<file path="src/rtl/tone_player_pkg.sv">
// Shared types and note tables for the buzzer tone player.
// Frequencies are base octave 3, in milli-Hz.
package buzzer_pkg;

  typedef enum logic [1:0] {
    IDLE = 2'd0,
    PLAY = 2'd1,
    GAP  = 2'd2
  } state_t;

  localparam int unsigned REST    = 0;
  localparam int unsigned NOTE_C  = 1;
  localparam int unsigned NOTE_CS = 2;
  localparam int unsigned NOTE_D  = 3;
  localparam int unsigned NOTE_DS = 4;
  localparam int unsigned NOTE_E  = 5;
  localparam int unsigned NOTE_F  = 6;
  localparam int unsigned NOTE_FS = 7;
  localparam int unsigned NOTE_G  = 8;
  localparam int unsigned NOTE_GS = 9;
  localparam int unsigned NOTE_A  = 10;
  localparam int unsigned NOTE_AS = 11;
  localparam int unsigned NOTE_B  = 12;

  localparam int unsigned FREQ_MHZ [12] = '{
    130813, 138591, 146832, 155563,
    164814, 174614, 184997, 195998,
    207652, 220000, 233082, 246942
  };

  // Half period in clock cycles; 0 marks a rest code.
  function automatic int unsigned half_period(
    input longint unsigned clk_hz,
    input int unsigned     note
  );
    longint unsigned q;
    if (note < NOTE_C || note > NOTE_B) return 0;
    q = (clk_hz * 1000) /
        (2 * longint'(FREQ_MHZ[note-1]));
    return 32'(q);
  endfunction

endpackage

</file>
<file path="src/rtl/tone_player_if.sv">
// Note-event valid/ready channel into the tone player.
// Master is the sequencer, slave is the player.
interface tone_player_if #(
  parameter int unsigned NOTE_W = 4,
  parameter int unsigned OCT_W  = 2,
  parameter int unsigned DUR_W  = 8
);
  logic              in_valid;
  logic              in_ready;
  logic [NOTE_W-1:0] in_note;
  logic [OCT_W-1:0]  in_oct;
  logic [DUR_W-1:0]  in_dur;

  modport master (
    output in_valid, in_note, in_oct, in_dur,
    input  in_ready
  );

  modport slave (
    input  in_valid, in_note, in_oct, in_dur,
    output in_ready
  );
endinterface

</file>
<file path="src/rtl/tone_player_divider.sv">
// Square-wave generator: toggles every i_half cycles.
// Held cleared (tone low, phase 0) while i_clr is high.
module tone_divider
  import buzzer_pkg::*;
#(
  parameter int unsigned PH_W = 12
) (
  input  logic            i_clk,
  input  logic            i_rst,
  input  logic            i_clr,
  input  logic            i_en,
  input  logic [PH_W-1:0] i_half,
  output logic            o_tone
);

  logic [PH_W-1:0] r_cnt;
  logic [PH_W-1:0] w_lim;

  // A zero half period toggles every cycle instead of underflowing.
  assign w_lim = (i_half == '0) ? '0 : i_half - 1'b1;

  always_ff @(posedge i_clk) begin
    if (i_rst || i_clr) begin
      r_cnt  <= '0;
      o_tone <= 1'b0;
    end else if (i_en) begin
      if (r_cnt >= w_lim) begin
        r_cnt  <= '0;
        o_tone <= ~o_tone;
      end else begin
        r_cnt <= r_cnt + 1'b1;
      end
    end
  end

endmodule

</file>
<file path="src/rtl/tone_player.sv">
// Single-voice note player driving the buzzer pin.
// TONE_PLAYER_VOLUME_EN adds i_vol and a 4-cycle PWM carrier.
module tone_player
  import buzzer_pkg::*;
#(
  parameter int unsigned CLK_HZ    = 100_000_000,
  parameter int unsigned TICK_HZ   = 1000,
  parameter int unsigned NOTE_W    = 4,
  parameter int unsigned OCT_W     = 2,
  parameter int unsigned DUR_W     = 8,
  parameter int unsigned GAP_TICKS = 10
) (
  input  logic              i_clk,
  input  logic              i_rst,
  tone_player_if.slave      s_in,
  input  logic              i_stop,
`ifdef TONE_PLAYER_VOLUME_EN
  input  logic [1:0]        i_vol,
`endif
  output logic              o_buzz,
  output logic              o_busy,
  output logic [NOTE_W-1:0] o_cur_note,
  output logic              o_done
);

  localparam int unsigned DIV  = CLK_HZ / TICK_HZ;
  localparam int unsigned PS_W = (DIV > 1) ? $clog2(DIV) : 1;
  localparam int unsigned HMAX = half_period(CLK_HZ, NOTE_C);
  localparam int unsigned PH_W = $clog2(HMAX + 1);
  localparam int unsigned GW   = $clog2(GAP_TICKS + 1);
  localparam int unsigned CW   = (DUR_W > GW) ? DUR_W : GW;

  state_t            r_state;
  logic [NOTE_W-1:0] r_note;
  logic [OCT_W-1:0]  r_oct;
  logic [DUR_W-1:0]  r_dur;
  logic [PS_W-1:0]   r_ps;
  logic [CW-1:0]     r_tcnt;

  logic              w_accept;
  logic              w_tick;
  logic [CW-1:0]     w_tnext;
  logic              w_play_end;
  logic              w_gap_end;
  logic [PH_W-1:0]   w_tab [2**NOTE_W];
  logic [PH_W-1:0]   w_half;
  logic              w_is_tone;
  logic              w_tone;
  logic              w_pwm;

  // Elaboration-time half-period table, one entry per note code.
  for (genvar g = 0; g < 2**NOTE_W; g++) begin : g_tab
    assign w_tab[g] = PH_W'(half_period(CLK_HZ, g));
  end

  assign w_half     = w_tab[r_note] >> r_oct;
  assign w_is_tone  = |w_tab[r_note];
  assign w_accept   = s_in.in_valid && s_in.in_ready;
  assign w_tick     = (r_ps == PS_W'(DIV - 1));
  assign w_tnext    = r_tcnt + CW'(1);
  assign w_play_end = w_tick && (w_tnext == CW'(r_dur));
  assign w_gap_end  = w_tick && (w_tnext == CW'(GAP_TICKS));

  always_ff @(posedge i_clk) begin
    if (i_rst) begin
      r_state <= IDLE;
      r_note  <= '0;
      r_oct   <= '0;
      r_dur   <= '0;
      r_ps    <= '0;
      r_tcnt  <= '0;
    end else begin
      unique case (r_state)
        IDLE: begin
          if (w_accept) begin
            r_note  <= s_in.in_note;
            r_oct   <= s_in.in_oct;
            r_dur   <= s_in.in_dur;
            r_ps    <= '0;
            r_tcnt  <= '0;
            r_state <= (s_in.in_dur == '0) ? GAP : PLAY;
          end
        end
        PLAY: begin
          if (i_stop) begin
            r_state <= IDLE;
          end else begin
            r_ps <= w_tick ? '0 : r_ps + 1'b1;
            if (w_play_end) begin
              r_state <= GAP;
              r_tcnt  <= '0;
            end else if (w_tick) begin
              r_tcnt <= w_tnext;
            end
          end
        end
        GAP: begin
          if (i_stop) begin
            r_state <= IDLE;
          end else begin
            r_ps <= w_tick ? '0 : r_ps + 1'b1;
            if (w_gap_end) begin
              r_state <= IDLE;
              r_tcnt  <= '0;
            end else if (w_tick) begin
              r_tcnt <= w_tnext;
            end
          end
        end
        default: r_state <= IDLE;
      endcase
    end
  end

  tone_divider #(
    .PH_W (PH_W)
  ) u_div (
    .i_clk  (i_clk),
    .i_rst  (i_rst),
    .i_clr  (r_state != PLAY),
    .i_en   ((r_state == PLAY) && w_is_tone),
    .i_half (w_half),
    .o_tone (w_tone)
  );

`ifdef TONE_PLAYER_VOLUME_EN
  logic [1:0] r_vol;
  logic [1:0] r_pwm;

  // Carrier phase restarts at accept so the duty is aligned to the note.
  always_ff @(posedge i_clk) begin
    if (i_rst) begin
      r_vol <= '0;
      r_pwm <= '0;
    end else if (w_accept) begin
      r_vol <= i_vol;
      r_pwm <= '0;
    end else begin
      r_pwm <= r_pwm + 1'b1;
    end
  end

  assign w_pwm = (r_pwm <= r_vol);
`else
  assign w_pwm = 1'b1;
`endif

  assign s_in.in_ready = (r_state == IDLE) && !i_stop;
  assign o_busy        = (r_state != IDLE);
  assign o_cur_note    = (r_state == PLAY) ? r_note : '0;
  assign o_buzz        = w_tone && w_pwm && (r_state == PLAY);
  assign o_done        = (r_state == GAP) && w_gap_end && !i_stop;

endmodule

</file>
<file path="src/flat_wrapper.sv">
// flat-port wrapper written by rule: the top's interface ports become plain ports
module tone_player_flat import buzzer_pkg::*;
#(
  parameter int unsigned CLK_HZ    = 100_000_000,
  parameter int unsigned TICK_HZ   = 1000,
  parameter int unsigned NOTE_W    = 4,
  parameter int unsigned OCT_W     = 2,
  parameter int unsigned DUR_W     = 8,
  parameter int unsigned GAP_TICKS = 10
)
  (i_clk, i_rst, i_stop, o_buzz, o_busy, o_cur_note, o_done, s_in_in_valid, s_in_in_note, s_in_in_oct, s_in_in_dur, s_in_in_ready);
  tone_player_if #(.NOTE_W(NOTE_W), .OCT_W(OCT_W), .DUR_W(DUR_W)) s_in_i ();
  input  logic i_clk;
  input  logic i_rst;
  input  logic i_stop;
  output logic o_buzz;
  output logic o_busy;
  output logic [NOTE_W-1:0] o_cur_note;
  output logic o_done;
  input wire logic [$bits(s_in_i.in_valid)-1:0] s_in_in_valid;
  input wire logic [$bits(s_in_i.in_note)-1:0] s_in_in_note;
  input wire logic [$bits(s_in_i.in_oct)-1:0] s_in_in_oct;
  input wire logic [$bits(s_in_i.in_dur)-1:0] s_in_in_dur;
  output wire logic [$bits(s_in_i.in_ready)-1:0] s_in_in_ready;
  assign s_in_i.in_valid = s_in_in_valid;
  assign s_in_i.in_note = s_in_in_note;
  assign s_in_i.in_oct = s_in_in_oct;
  assign s_in_i.in_dur = s_in_in_dur;
  assign s_in_in_ready = s_in_i.in_ready;
  tone_player #(.CLK_HZ(CLK_HZ), .TICK_HZ(TICK_HZ), .NOTE_W(NOTE_W), .OCT_W(OCT_W), .DUR_W(DUR_W), .GAP_TICKS(GAP_TICKS)) u_core (.i_clk(i_clk), .i_rst(i_rst), .s_in(s_in_i), .i_stop(i_stop), .o_buzz(o_buzz), .o_busy(o_busy), .o_cur_note(o_cur_note), .o_done(o_done));
endmodule
</file>
<file path="config.mk">
export PLATFORM = ihp-sg13g2
export DESIGN_NAME = tone_player_flat
export DESIGN_NICKNAME = d
export VERILOG_FILES = /design/src/rtl/tone_player_pkg.sv /design/src/rtl/tone_player_if.sv /design/src/rtl/tone_player_divider.sv /design/src/rtl/tone_player.sv /design/src/flat_wrapper.sv
export SDC_FILE = /design/constraint.sdc
export NUM_CORES = 1
export LEC_CHECK = 0
export BUFFER_PORTS_ARGS = -buffer_cell sg13g2_buf_4
export CAP_MARGIN = 5
export CORE_MARGIN = 20
export CORE_UTILIZATION = 40
export CTS_CLUSTER_DIAMETER = 80
export DETAILED_ROUTE_END_ITERATION = 8
export PLACE_DENSITY_LB_ADDON = 0.05
export SLEW_MARGIN = 10
export SYNTH_ARGS = -nofsm -noshare
export SYNTH_HDL_FRONTEND = slang
export SYNTH_SLANG_ARGS = --single-unit
</file>
<file path="constraint.sdc">
create_clock -name i_clk -period 4.8 [get_ports i_clk]
set_clock_uncertainty 0.1 [all_clocks]
set_input_delay 0.24 -clock i_clk [delete_from_list [all_inputs] [get_ports i_clk]]
set_output_delay 0.24 -clock i_clk [all_outputs]
set_load 0.005 [all_outputs]
</file>
* Word-level counts from Yosys, hierarchy flattened
Memories as Yosys holds them, arrays and structs flattened.
Index checks and enable logic that the tools add are counted.
** Word-level totals
- Flip-flop bits (word level) :: 61
- Bits in read-only memories :: 304
- Input bits :: 18
- Output and inout bits :: 8
- Logic and storage cells :: 76
- Memories kept :: 1
** Memory list
- (name not given) :: words 16, width 19, read ports 1, clocked after memory_dff 0, wr ports 0, line tone_player.sv:56 : assign w_half = w_tab[r_note] >> r_oct;
** Operators by class
- Add/subtract/negate cells :: 4
- $lt $le $gt $ge :: 2
- Eq/ne operators :: 12
- Shift operators :: 1
- Mux-type cells :: 23
- Bitwise logic cells :: 2
- Reduce and logical (&&, ||, !) cells :: 23
** Operators by type and width (count)
- $mux 19 :: 4
- $mux 17 :: 3
- $mux 8 :: 6
- $pmux 17 s2 :: 1
- $pmux 8 s3 :: 1
- $add 19x1->19 const B :: 1
- $ge 19x19->1 :: 1
- $logic_not 19->1 :: 1
- $reduce_or 19->1 :: 1
- $shr 19x2->19 :: 1
- $sub 19x1->19 const B :: 1
- $add 17x1->17 const B :: 1
- $eq 17x17->1 const B :: 1
- $mux 2 :: 6
- $add 8x1->8 const B :: 1
- $eq 8x4->1 const B :: 1
- $eq 8x8->1 :: 1
- $logic_and 1x1->1 :: 8
- $logic_not 8->1 :: 1
- $ne 2x2->1 const B :: 3
- $ne 3x2->1 const B :: 2
- $pmux 2 s3 :: 1
- $reduce_and 3->1 :: 2
- $ge 5x5->1 const B :: 1
- other kinds (14) :: 17

* Longest topological paths before layout
Gate-level depths: netlist of the first run.
- Depth in word-level cells :: 9
- Depth in mapped cells :: 14
- Depth with buffers taken out :: 10

* Hierarchy
A second synthesis of the first run with hierarchy kept.
** Second synthesis, totals
- Cell total of the unflattened synthesis :: 864
- Area, all modules :: 10542.6 um^2
** Modules (own cells, without submodules)
- tone_player :: instances 1, cells an instance 594, area an instance 6990.1 um^2, seq. area each 2008.5 um^2
- tone_divider :: instances 1, cells an instance 270, area an instance 3552.5 um^2, seq. area each 979.8 um^2

* Worst setup path after synthesis of the first run
No wires, ideal clock.
- Path type :: register to register
- Start :: register u_core.r_oct[0]
- End :: register u_core.u_div.o_tone
- Library setup time :: 0.122 ns
- Data arrival time :: 1.627 ns
- Required time :: 4.578 ns
- Path slack :: 2.951 ns
- Stages on the path, launching flop included :: 14
- Buffers on the path :: 4
- Period minus slack after synthesis :: 1.849 ns
- Cells stage by stage :: dfrbpq_1 > buf_8 > buf_4 > buf_4 > nor3_1 > xor2_1 > nor2_1 > nand4_1 > nand3b_1 > nor3_1 > nand3b_1 > a22oi_1 > buf_4 > mux2_1
** Between the ends
- Cells in the longest elaborated chain, start to end :: 5
- Elaborated cells on any way between the ends :: 6
- Those cells by class :: 1 x add/sub; 1 x order compare; 1 x shift; 1 x mux; 2 x reduce/logical
** RTL lines
- from (decl) :: line tone_player.sv:35 : logic [OCT_W-1:0] r_oct;
- from (signal assigned) :: line tone_player.sv:77 : r_oct <= s_in.in_oct;
- $shr 19x2->19 (*) :: line tone_player.sv:56
- $sub 19x1->19 / $logic_not 19->1 (equally long branches) :: line tone_player_divider.sv:20 : assign w_lim = (i_half == '0) ? '0 : i_half - 1'b1;
- $mux 19 (*) :: line tone_player_divider.sv:20
- $ge 19x19->1 (*) :: line tone_player_divider.sv:27 : if (r_cnt >= w_lim) begin
- $reduce_and 2->1 (no source line) (*)
- to (signal assigned) :: line tone_player_divider.sv:29 : o_tone <= ~o_tone;
- to (decl) :: line tone_player_divider.sv:13 : output logic o_tone
Every way passes the cells marked *; elsewhere a longest branch is shown, timed or not.
A chain may end at the register's enable or synchronous reset.

* Final worst setup path of the first run
- Start :: register u_core.r_note[2]
- End :: register u_core.u_div.r_cnt[17]
** Between the ends
- Cells in the longest elaborated chain, start to end :: 9
- Elaborated cells on any way between the ends :: 12
- Those cells by class :: 1 x add/sub; 1 x order compare; 1 x shift; 4 x mux; 1 x bitwise; 3 x reduce/logical; 1 x memory
** RTL lines
- from (decl) :: line tone_player.sv:34 : logic [NOTE_W-1:0] r_note;
- from (signal assigned) :: line tone_player.sv:76 : r_note <= s_in.in_note;
- $not 4->5 (implied by the code) (*) :: line tone_player.sv:56, tone_player.sv:57
- $mem_v2 16x19 (*)
- $mux 19 (implied by the code) (*) (2 in a row) :: line tone_player.sv:56
- $shr 19x2->19 :: line tone_player.sv:56
- $sub 19x1->19 / $logic_not 19->1 (equally long branches) :: line tone_player_divider.sv:20
- $mux 19 :: line tone_player_divider.sv:20
- $ge 19x19->1 :: line tone_player_divider.sv:27
- $mux 19 :: line tone_player_divider.sv:27
- to (signal assigned) :: line tone_player_divider.sv:31 : r_cnt <= r_cnt + 1'b1;
- to (decl) :: line tone_player_divider.sv:16 : logic [PH_W-1:0] r_cnt;
Every way passes the cells marked *; elsewhere a longest branch is shown, timed or not. The select of a mux whose other input is x is not followed.

==> key figures, run 1 <==
Outcome
  • Outcome: complete, but fails checks
  • Failing checks: max-fanout violations

STA
  • Worst hold slack: between 20 and 25 ps
  • Final setup fails: 0
  • Slew HR: ~80%
  • Fmax achieved: about 0.36 GHz
  • Slew of the pin with the lowest slew margin: 444 ps
  • TNS Setup: 0 ps
  • Tcrit/Tclk final: just under 60%
  • Max-fanout violation count: 1
  • Final Critical Period: between 2000 and 3000 ps
  • Final Slew Violations: 0
  • Final hold violations: 0
  • RSZ-0062 raised after global routing: no

Detailed routing
  • DR vias/cell: ~6.3
  • DR DRC count: 0
  • Pre-antenna DRT Iters: 7
  • DRT iter0 DRCs: 312
  • Final ANT Viol Nets: 0
  • WL final: between 20,000 and 25,000 µm
  • Metal4 routed WL: approximately 1300 µm
  • Via count: between 5,000 and 6,000
  • Metal3 WL: a little over 8000 µm
  • Metal2 WL: 10,800 µm
  • Wire per inst: around 24 µm

Yosys
  • Post-synthesis register bit count: 61
  • Cells after synthesis: 720
  • Post-synth top area cell: dfrbpq_1
  • Top cells by area, synth: dfrbpq_1 32%, nand2_1 6.5%, nor2_1 6.1%, o21ai_1 5.2%, a21oi_1 4.8%
  • Count leader, synth: nand2_1
  • Netlist cell types: 36
  • Sequential area share after synthesis: 31.6%
  • Synth warn: 1
  • Synthesized cell area: roughly 9500 µm²
  • Synth top area share: 31.6%
  • Avg Inst Size Synth: around 13 µm²
  • Top_reg_cell synth: dfrbpq_1
  • Synth cell count leaders: 84 x nand2_1, 79 x nor2_1, 61 x dfrbpq_1

Global route
  • Gr usage total: ~7.5%
  • Pin count of the biggest net entering global routing: 17
  • First-pass GRT wire length: approximately 33,000 µm
  • Vias in the first global route: 5,279
  • Congestion Overflow GR: 0
  • Initial antenna violation count: 0

Worst setup path
  • R2r endpoint: u_core.u_div.r_cnt[17]$_SDFFE_PP0P_
  • CP Class: register to register
  • Most Frequent Cell on Critical Path: buf_1
  • CP Launch Point: u_core.r_note[2]$_SDFFE_PP0P_
  • Critical Path RT: roughly 4900 ps
  • Crit-path leading delay family: buffers and inverters
  • Slowest CP cell: dfrbpq_1
  • Setup crit end kind: register
  • Startpoint Class: register
  • R2R depth: 15
  • Critical path arrival: ~2900 ps
  • Crit-path cells: buf_1, buf_1, buf_1, nor2b_1, a21oi_1, o21ai_1, a221oi_1, a21o_1, and4_1, and3_1, o21ai_1, a22oi_1, buf_1, buf_1, nor3_1
  • Buf/Inv on CP: 5
  • Reg2Reg Launch Point: u_core.r_note[2]$_SDFFE_PP0P_
  • Setup slack, reg-to-reg: 2020 ps
  • Largest fanout on the critical path: 8
  • Worst path max stage delay: about 230 ps

Min path
  • Hold path depth: 3
  • Hold Path End: u_core.r_dur[1]$_SDFFE_PP0P_
  • Min-delay src: s_in_in_dur[1]
  • Hold Crit Class: input pin to register

Clock network
  • Clk Latency, worst-skew pair: 290 ps
  • CTS tree: done
  • Post-CTS setup buffers: 0
  • Root buf cell: buf_8
  • CTS H-tree lvls: 4
  • Clock sink total: just over 60
  • CTS Buffer Depth: 2
  • CTS buffer count: 17
  • Clock transition at path regs: around 30 ps

Flow run
  • Max-capacitance violation count: 0

Floorplanning
  • Core area: 22,600 µm²
  • TAP cells: 0
  • Die H: 194 µm
  • Die ar.: 37,500 µm²
  • FP Rows: 39
  • IO Pins: 26
  • Initial Util: between 40% and 50%
  • Die Width: between 150 and 200 µm

Layout
  • Share of layout cells above drive strength 1: 6.74%
  • N_diodes: 0
  • Nets: 848
  • Area growth syn-to-layout: 15.5%

Pwr
  • Power Dens Cells: approximately 140 nW/µm²
  • Total power: approximately 1.5 mW
  • Worst VDD drop: 1800 µV
  • Leak pwr: just under 800 nW

Placed design
  • DP HPWL: 15,900 µm
  • Port bufs: 25
  • Routability Congestion: 0.508
==> sequential cells by signal, summed over array words and instances (netlist names) <==
name,flops
u_core.u_div.o_tone,1
u_core.r_note,4
u_core.r_oct,2
u_core.r_state,2
u_core.r_tcnt,8
u_core.r_dur,8
u_core.u_div.r_cnt,19
u_core.r_ps,17
==> what timing repair did <==
item                                   CTS  global route
endpoints found under the hold margin    3             5
hold buffers                             3             5
setup endpoints to repair                0             0
gates resized for setup                  0             0
==> kinds of logic after synthesis <==
kind of cell,count (synthesis),synth area share (%)
flip-flops,61,31.6
XOR/XNOR,49,7.53
AO/OA/AOI/OAI,171,18.8
multiplexers,5,0.960
buffers and inverters,79,8.04
AND/OR/NAND/NOR,354,33.0
other,1,0.0768
==> cells in the final DEF (no fill, tap or decap), types with 23 or more instances in the layout <==
| cell | Yosys | routed |
|---|---|---|
| a22oi_1 | 30 | 30 |
| dfrbpq_1 | 61 | 61 |
| tiehi | 1 | 61 |
| xor2_1 | 25 | 25 |
| nor3_1 | 31 | 31 |
| a21oi_1 | 50 | 50 |
| nor2_1 | 79 | 79 |
| and2_1 | 23 | 23 |
| buf_1 | 25 | 59 |
| xnor2_1 | 24 | 24 |
| nand3_1 | 25 | 25 |
| buf_4 | 9 | 25 |
| nand2_1 | 84 | 84 |
| o21ai_1 | 54 | 54 |
==> worst max path at each step <==
stage | endpoint | slack [ps] | cells after the start
detailed placement | u_core.u_div.r_cnt[17]$_SDFFE_PP0P_ | 2030 | 15
CTS | u_core.u_div.r_cnt[17]$_SDFFE_PP0P_ | 2010 | 15
floorplan | u_core.u_div.o_tone$_SDFFE_PP0P_ | 2950 | 13
global route | u_core.u_div.r_cnt[14]$_SDFFE_PP0P_ | 1750 | 15
global placement | u_core.u_div.r_cnt[15]$_SDFFE_PP0P_ | 2080 | 15
finish | u_core.u_div.r_cnt[17]$_SDFFE_PP0P_ | 2020 | 15
==> per-layer routing <==
layer / share of wire, % / up-vias / GRT usage [%]
Metal5: 0.079 / - / 0
Metal4: 6.3 / 2 / 0.372
Metal3: 40 / 189 / 10.9
Metal2: 53 / 2351 / 19.8
Metal1: - / 2699 / -
==> tightest hold or removal path, cell delays in order <==
cell and delay (ps):
buf_4 60, nand2_1 30, a21oi_1 50
==> per-stage QoR <==
stage	cell area [µm²]	util, %	setup slack, ps	cells
floorplan	9890	-	2950	780
global placement	10000	44.4	2080	803
detailed placement	10000	44.4	2030	803
CTS	10800	48.0	2010	826
global route	10900	48.4	1750	831
finish	10900	48.4	2020	831
==> layout make-up <==
class,instances,area [µm²]
fill,1400,11700
multi-input combinational,579,5700
sequential,61,2990
timing repair buffer,92,922
clock buffer,17,749
tie,61,443
inverter,18,102
clock inverter,3,16.3
==> report_power, final <==
group / internal, mW / switching, mW
logic: 0.0618 / 0.0972
registers: 0.697 / 0.00422
clock network: 0.499 / 0.186
total: 1.26 / 0.288
No activity file was read; power rests on OpenSTA's default activity.
==> inputs of run 2 (changes only) <==
==> constraint.sdc (replaced) <==
create_clock -name i_clk -period 2.3 [get_ports i_clk]
set_clock_uncertainty 0.1 [all_clocks]
set_input_delay 0.115 -clock i_clk [delete_from_list [all_inputs] [get_ports i_clk]]
set_output_delay 0.115 -clock i_clk [all_outputs]
set_load 0.005 [all_outputs]
==> run 2 against run 1 <==
Effect of this change: non-clock buffer count is 60 higher; combinational power up 140%; cell count increased by 7.2%; the run still ends with max-fanout violations unresolved; die area unchanged; global-route usage grew 0.55 points; critical path depth is 1 lower; core utilization increased by 3.3 points.
==> key figures, run 2 (synthesized netlist as in run 1, its figures left out) <==
Detailed routing
  • DR vias/cell: approximately 6.2
  • WL final: around 22,000 µm
  • DR DRC count: 0
  • DRT iter0 DRCs: ~430
  • Final ANT Viol Nets: 0
  • Via count: 5,555
  • Pre-antenna DRT Iters: 5
  • Wire per inst: 24.4 µm

Clock network
  • Clock sink total: around 60
  • CTS buffer count: 17
  • Clock transition at path regs: ~30 ps
  • CTS tree: done
  • Root buf cell: buf_8
  • CTS Buffer Depth: 2
  • Clk Latency, worst-skew pair: ~300 ps
  • CTS H-tree lvls: 4

STA
  • Worst hold slack: roughly 37 ps
  • RSZ-0062 raised after global routing: yes
  • Max-fanout violation count: 1
  • Slew HR: 84.8%
  • Final setup fails: 0
  • Fmax achieved: 0.455 GHz
  • Final Slew Violations: 0
  • Slew of the pin with the lowest slew margin: between 300 and 400 ps
  • Final Critical Period: ~2200 ps
  • Tcrit/Tclk final: 95.5%
  • Final hold violations: 0
  • TNS Setup: 0 ps
  • Final worst slack: 104 ps

Global route
  • Pin count of the biggest net entering global routing: 17
  • Initial antenna violation count: 0
  • First-pass GRT wire length: 34,700 µm
  • Gr usage total: a little over 8%
  • Congestion Overflow GR: 0
  • Vias in the first global route: around 5,500

Flow run
  • Max-capacitance violation count: 0

Placed design
  • Dpl cells: 839
  • DP HPWL: between 15,000 and 20,000 µm
  • Port bufs: 25
  • Setup WS pre-CTS: approximately 50 ps
  • Routability Congestion: between 0.5 and 0.6
  • DP Area: around 10,000 µm²

Floorplanning
  • IO Pins: 26
  • Die H: 194 µm
  • TAP cells: 0
  • Die ar.: between 30,000 and 40,000 µm²
  • Die Width: between 150 and 200 µm
  • FP Rows: 39
  • Core area: ~23,000 µm²
  • Initial Util: a little over two fifths

Layout
  • Register area: between 2000 and 3000 µm²
  • Share of layout cells above drive strength 1: roughly an eighth
  • Fill count: approximately 1,400
  • Nets: roughly 910
  • Largest Register: u_core.u_div.r_cnt
  • Max FFs per register: 19
  • N_diodes: 0
  • Most frequent cells in the layout: 84 x nand2_1, 78 x nor2_1, 75 x buf_1
  • Largest registers: u_core.u_div.r_cnt x19, u_core.r_ps x17
  • Core Util, Final: about 52%
  • Commonest non-fill, non-tap cell in the layout: nand2_1
  • Area growth syn-to-layout: 23.3%
  • Fin area: ~12,000 µm²
  • Footprint of the multi-input gates: around 5700 µm²
  • Non-filler cells, final: between 800 and 900

Pwr
  • Power Dens Cells: 282 nW/µm²
  • Leak pwr: 734 nW
  • Total power: about 3.3 mW
  • Worst VDD drop: about 13,000 µV

Worst setup path
  • Critical Path RT: roughly 2400 ps
  • Setup crit end kind: register
  • Startpoint Class: register
  • Critical path arrival: about 2300 ps
  • Largest fanout on the critical path: 8
  • CP Class: register to register

Outcome
  • Failing checks: max-fanout violations
  • Outcome: complete, but fails checks

Min path
  • Hold Crit Class: input pin to register
[run 2: cell types whose count changed in the layout (fill, tap and decap cells not counted), sizes merged]
cell / delta
buf: +52
dlygate4sd3: +8
[run 2: path summary, 6_finish.rpt]
| check | startpoint | to | slack [ps] | depth (start not counted) |
|---|---|---|---|---|
| setup / recovery | u_core.r_oct[0]$_SDFFE_PP0P_ | u_core.u_div.r_cnt[11]$_SDFFE_PP0P_ | 100 | 14 |
| hold / removal | s_in_in_valid | u_core.r_state[1]$_SDFFE_PP0P_ | 40 | 5 |
| setup reg to reg | u_core.r_oct[0]$_SDFFE_PP0P_ | u_core.u_div.r_cnt[11]$_SDFFE_PP0P_ | 100 | 14 |
| hold reg to reg | u_core.r_dur[3]$_SDFFE_PP0P_ | u_core.r_dur[3]$_SDFFE_PP0P_ | 210 | 2 |
[run 2: layout make-up]
type	instances	share of cell area (%)
clock buffers	17	6.43
clock inverters	3	0.140
inverters	18	0.903
multi-input cells	579	49.2
flip-flops and latches	61	25.7
tie cells	61	3.80
repair buffers	152	13.9
[run 2: critical path, cell delays in order (launching register included)]
cell and delay, ps:
dfrbpq_1 210, buf_2 130, or2_1 150, o21ai_1 80, a21o_1 120, a221oi_1 140, buf_2 120, and3_1 140
o21ai_1 70, a221oi_1 210, and3_1 170, a22oi_1 90, buf_8 110, buf_2 120, nor3_1 120
[run 2: power breakdown]
group / internal [mW] / switching [mW] / total [mW]
combinational: 0.166 / 0.217 / 0.383
sequential: 1.45 / 0.00878 / 1.46
clock: 1.04 / 0.399 / 1.44
total: 2.66 / 0.625 / 3.29
[run 2: what timing repair did]
| item | CTS | global route |
|---|---|---|
| endpoints found under the hold margin | 17 | 0 |
| setup buffers | 0 | 16 |
| hold buffers | 16 | 0 |
| resized for setup | 0 | 24 |
| setup endpoints to repair | 0 | 16 |
[run 2: metal layers]
layer / routed length (µm) / up-vias / GRT usage [%]
Metal1: - / 2830 / -
Metal2: 11600 / 2488 / 21.7
Metal4: 1480 / 3 / 0.252
Metal3: 8680 / 234 / 11.4
Metal5: 7 / - / 0
==> inputs of run 3 (changes only) <==
--- a/config.mk
+++ b/config.mk
@@ -5,12 +5,14 @@
 export SDC_FILE = /design/constraint.sdc
 export NUM_CORES = 1
 export LEC_CHECK = 0
+export ABC_AREA = 1
 export BUFFER_PORTS_ARGS = -buffer_cell sg13g2_buf_4
 export CAP_MARGIN = 5
 export CORE_MARGIN = 20
 export CORE_UTILIZATION = 40
 export CTS_CLUSTER_DIAMETER = 80
 export DETAILED_ROUTE_END_ITERATION = 8
+export MAX_ROUTING_LAYER = Metal4
 export PLACE_DENSITY_LB_ADDON = 0.05
 export SLEW_MARGIN = 10
 export SYNTH_ARGS = -nofsm -noshare
==> run 3 against run 2 <==
Effect of this change: the run still ends with max-fanout violations unresolved; worst setup slack worse by 67 ps; register-to-register slack got worse by 70 ps; via count is 22% lower; critical path depth is 9 higher; wire length down 31%; synthesized cell count decreased by 11%; synthesized area fell by 16%; non-clock buffer count down 47; core utilization increased by 1.6 points; final area shrank 13%; clock power is essentially flat; critical path type unchanged; largest power group unchanged.
==> key figures, run 3 <==
Pwr
  • Leak pwr: 611 nW
  • Worst VDD drop: 4680 µV
  • Combinational Power Share: 28.1%
  • Sequential share of power: 37.8%
  • Internal: between 3 and 4 mW
  • Power Dens Cells: approximately 410 nW/µm²
  • P_sw: around 1.1 mW
  • Net Sw Frac: 27.2%
  • Clock power frac: between 30% and 40%

Worst setup path
  • Reg2Reg Launch Point: u_core.r_note[2]$_SDFFE_PP0P_
  • CP Class: register to register
  • Critical path arrival: between 2000 and 2500 ps
  • Setup slack, reg-to-reg: about 37 ps
  • R2r endpoint: u_core.u_div.r_cnt[1]$_SDFFE_PP0P_
  • R2R depth: 23
  • Startpoint Class: register
  • Critical Path RT: 2380 ps
  • Setup crit end kind: register
  • Largest fanout on the critical path: 8

Min path
  • Hold Path End: u_core.r_dur[6]$_SDFFE_PP0P_
  • Min-delay src: s_in_in_valid
  • Hold Crit Class: input pin to register
  • Hold path depth: 4

Global route
  • Gr usage total: just under 9%
  • Initial antenna violation count: 0
  • Congestion Overflow GR: 0
  • Pin count of the biggest net entering global routing: 17
  • Vias in the first global route: between 4,000 and 5,000
  • First-pass GRT wire length: 24,900 µm

Clock network
  • CTS Buffer Depth: 2
  • Clock sink total: 61
  • CTS tree: done
  • Clk Latency, worst-skew pair: 300 ps
  • Root buf cell: buf_8
  • Clock transition at path regs: around 30 ps
  • CTS H-tree lvls: 4
  • CTS buffer count: 17

Floorplanning
  • Initial Util: 41.7%
  • Core area: roughly 19,000 µm²
  • Die Width: 181 µm
  • TAP cells: 0
  • IO Pins: 26
  • Die ar.: 32,900 µm²
  • FP Rows: 36
  • Die H: ~180 µm

STA
  • Final Slew Violations: 0
  • Final setup fails: 0
  • Final Critical Period: ~2300 ps
  • RSZ-0062 raised after global routing: yes
  • Tcrit/Tclk final: a little over nine tenths
  • Final hold violations: 0
  • Slew HR: roughly nine tenths
  • TNS Setup: 0 ps
  • Fmax achieved: 0.442 GHz
  • Max-fanout violation count: 1
  • Worst hold slack: around 110 ps
  • Slew of the pin with the lowest slew margin: between 300 and 400 ps

Placed design
  • Routability Congestion: between 0.6 and 0.7
  • Port bufs: 25
  • DP HPWL: 11,600 µm

Layout
  • Max FFs per register: 19
  • Area growth syn-to-layout: 27.6%
  • Most frequent cells in the layout: 88 x nor2_1, 88 x nand2_1, 82 x inv_1
  • Share of layout cells above drive strength 1: between 10% and 20%
  • N_diodes: 0
  • Nets: just over 800
  • Largest registers: u_core.u_div.r_cnt x19, u_core.r_ps x17
  • Core Util, Final: between 50% and 60%
  • Fill count: 1,138
  • Largest Register: u_core.u_div.r_cnt

Yosys
  • Synth top area share: between 30% and 40%
  • Avg Inst Size Synth: 12.4 µm²
  • Count leader, synth: nor2_1
  • Post-synth top area cell: dfrbpq_1
  • Post-synthesis register bit count: between 60 and 70
  • Netlist cell types: 35
  • Synth cell count leaders: 106 x nor2_1, 98 x nand2_1, 81 x inv_1
  • Cells after synthesis: around 640
  • Synthesized cell area: about 8000 µm²
  • Sequential area share after synthesis: between 30% and 40%
  • Top_reg_cell synth: dfrbpq_1
  • Synth warn: 1
  • Top cells by area, synth: dfrbpq_1 37%, nor2_1 9.6%, nand2_1 8.9%, a21oi_1 6.0%, o21ai_1 5.6%

Detailed routing
  • WL final: roughly 15,000 µm
  • Via count: between 4,000 and 5,000
  • DRT iter0 DRCs: ~240
  • Wire per inst: 18.7 µm
  • Final ANT Viol Nets: 0
  • DR DRC count: 0
  • Pre-antenna DRT Iters: 4
  • DR vias/cell: 5.36

Outcome
  • Outcome: complete, but fails checks
  • Failing checks: max-fanout violations

Flow run
  • Max-capacitance violation count: 0
## run 3: cell count changes after synthesis, sizes merged, moves of 9 or more
| cell | previous run | this run |
|---|---|---|
| or2 | 16 | 2 |
| nor2 | 82 | 110 |
| a21o | 18 | 3 |
| a22oi | 30 | 7 |
| buf | 61 | 21 |
| inv | 18 | 87 |
| and2 | 24 | 7 |
| nand2 | 84 | 115 |
| nor2b | 22 | 13 |
| a221oi | 19 | 5 |
| xor2 | 25 | 1 |
| nand3 | 25 | 35 |
## run 3: repair_timing
| item | 4_1_cts | 5_1_grt |
|---|---|---|
| setup buffers | 0 | 22 |
| endpoints found under the hold margin | 16 | 0 |
| hold buffers | 15 | 0 |
| setup endpoints to repair | 9 | 24 |
| gates resized for setup | 1 | 47 |
| pin swaps | 0 | 22 |
## run 3: area by class of cell
cell class | instances | area, µm² | share of cell area [%]
clock buffer | 17 | 749 | 7.36
multi-input combinational | 474 | 4320 | 42.4
sequential | 61 | 2990 | 29.4
clock inverter | 3 | 16.3 | 0.160
timing repair buffer | 105 | 1150 | 11.3
inverter | 87 | 513 | 5.04
tie | 61 | 443 | 4.35
## run 3: metal layers
| metal | GRT usage [%] | wire (µm) |
|---|---|---|
| Metal2 | 17.5 | 8900 |
| Metal3 | 9.07 | 5740 |
| Metal4 | 0.0954 | 438 |
| Metal5 | - | 0 |
## run 3: kinds of logic (layout without fill, tap and decap cells)
group | count (synthesis) | count (layout) | share of synthesized area, %
AOI/OAI and AO/OA | 117 | 117 | 13.9
xor gates and xnor gates | 20 | 20 | 3.64
buffers and inverters | 108 | 212 | 9.93
DFF | 61 | 61 | 37.4
muxes | 1 | 1 | 0.227
other | 1 | 61 | 0.0909
and+or+nand+nor | 336 | 336 | 34.7
## run 3: worst max path at each step
stage,startpoint,to,slack [ps],cells past startpoint
final,u_core.r_note[2]$_SDFFE_PP0P_,u_core.u_div.r_cnt[1]$_SDFFE_PP0P_,40,23
after CTS,u_core.r_note[1]$_SDFFE_PP0P_,u_core.u_div.r_cnt[14]$_SDFFE_PP0P_,30,23
after floorplan,u_core.r_note[2]$_SDFFE_PP0P_,u_core.u_div.r_cnt[15]$_SDFFE_PP0P_,190,20
after detailed placement,u_core.r_note[2]$_SDFFE_PP0P_,u_core.u_div.r_cnt[14]$_SDFFE_PP0P_,-20,23
after global placement,u_core.r_note[2]$_SDFFE_PP0P_,u_core.u_div.r_cnt[15]$_SDFFE_PP0P_,1,17
after global routing,u_core.r_note[2]$_SDFFE_PP0P_,u_core.u_div.r_cnt[15]$_SDFFE_PP0P_,-160,18
## run 3: per-stage QoR
step | cell area, µm² | setup WS (ps) | cells | power [mW]
after CTS | 9830 | 25.6 | 786 | 4.14
after global routing | 10200 | -156 | 808 | 4.44
after detailed placement | 8820 | -17.1 | 751 | 2.68
after floorplan | 8420 | 191 | 704 | 2.44
after global placement | 8820 | 1.06 | 751 | 2.67
final | 10200 | 36.8 | 808 | 4.21
## run 3: worst max-delay path, stage by stage, from the launching register on
cell and delay (ps):
dfrbpq_2 260, nand2_2 90, buf_1 80, buf_1 70, buf_1 60, buf_1 70, buf_1 60, buf_1 70
o21ai_1 150, nand2_1 80, o21ai_1 60, nor2_1 60, a21oi_1 90, nor2_1 50, nor2_1 60, inv_1 50
nand2b_1 40, a21oi_1 60, nor3_1 150, nand2_2 90, nand2_2 40, nand2_2 120, buf_8 130, nor2b_1 50
## run 3: power groups by stage
stage	sequential, mW	combinational [mW]	clock, mW
global placement	1.60	1.07	0
CTS	1.59	1.10	1.46
floorplan	1.58	0.858	0
detailed placement	1.60	1.08	0
finish	1.59	1.19	1.43
global route	1.60	1.33	1.51
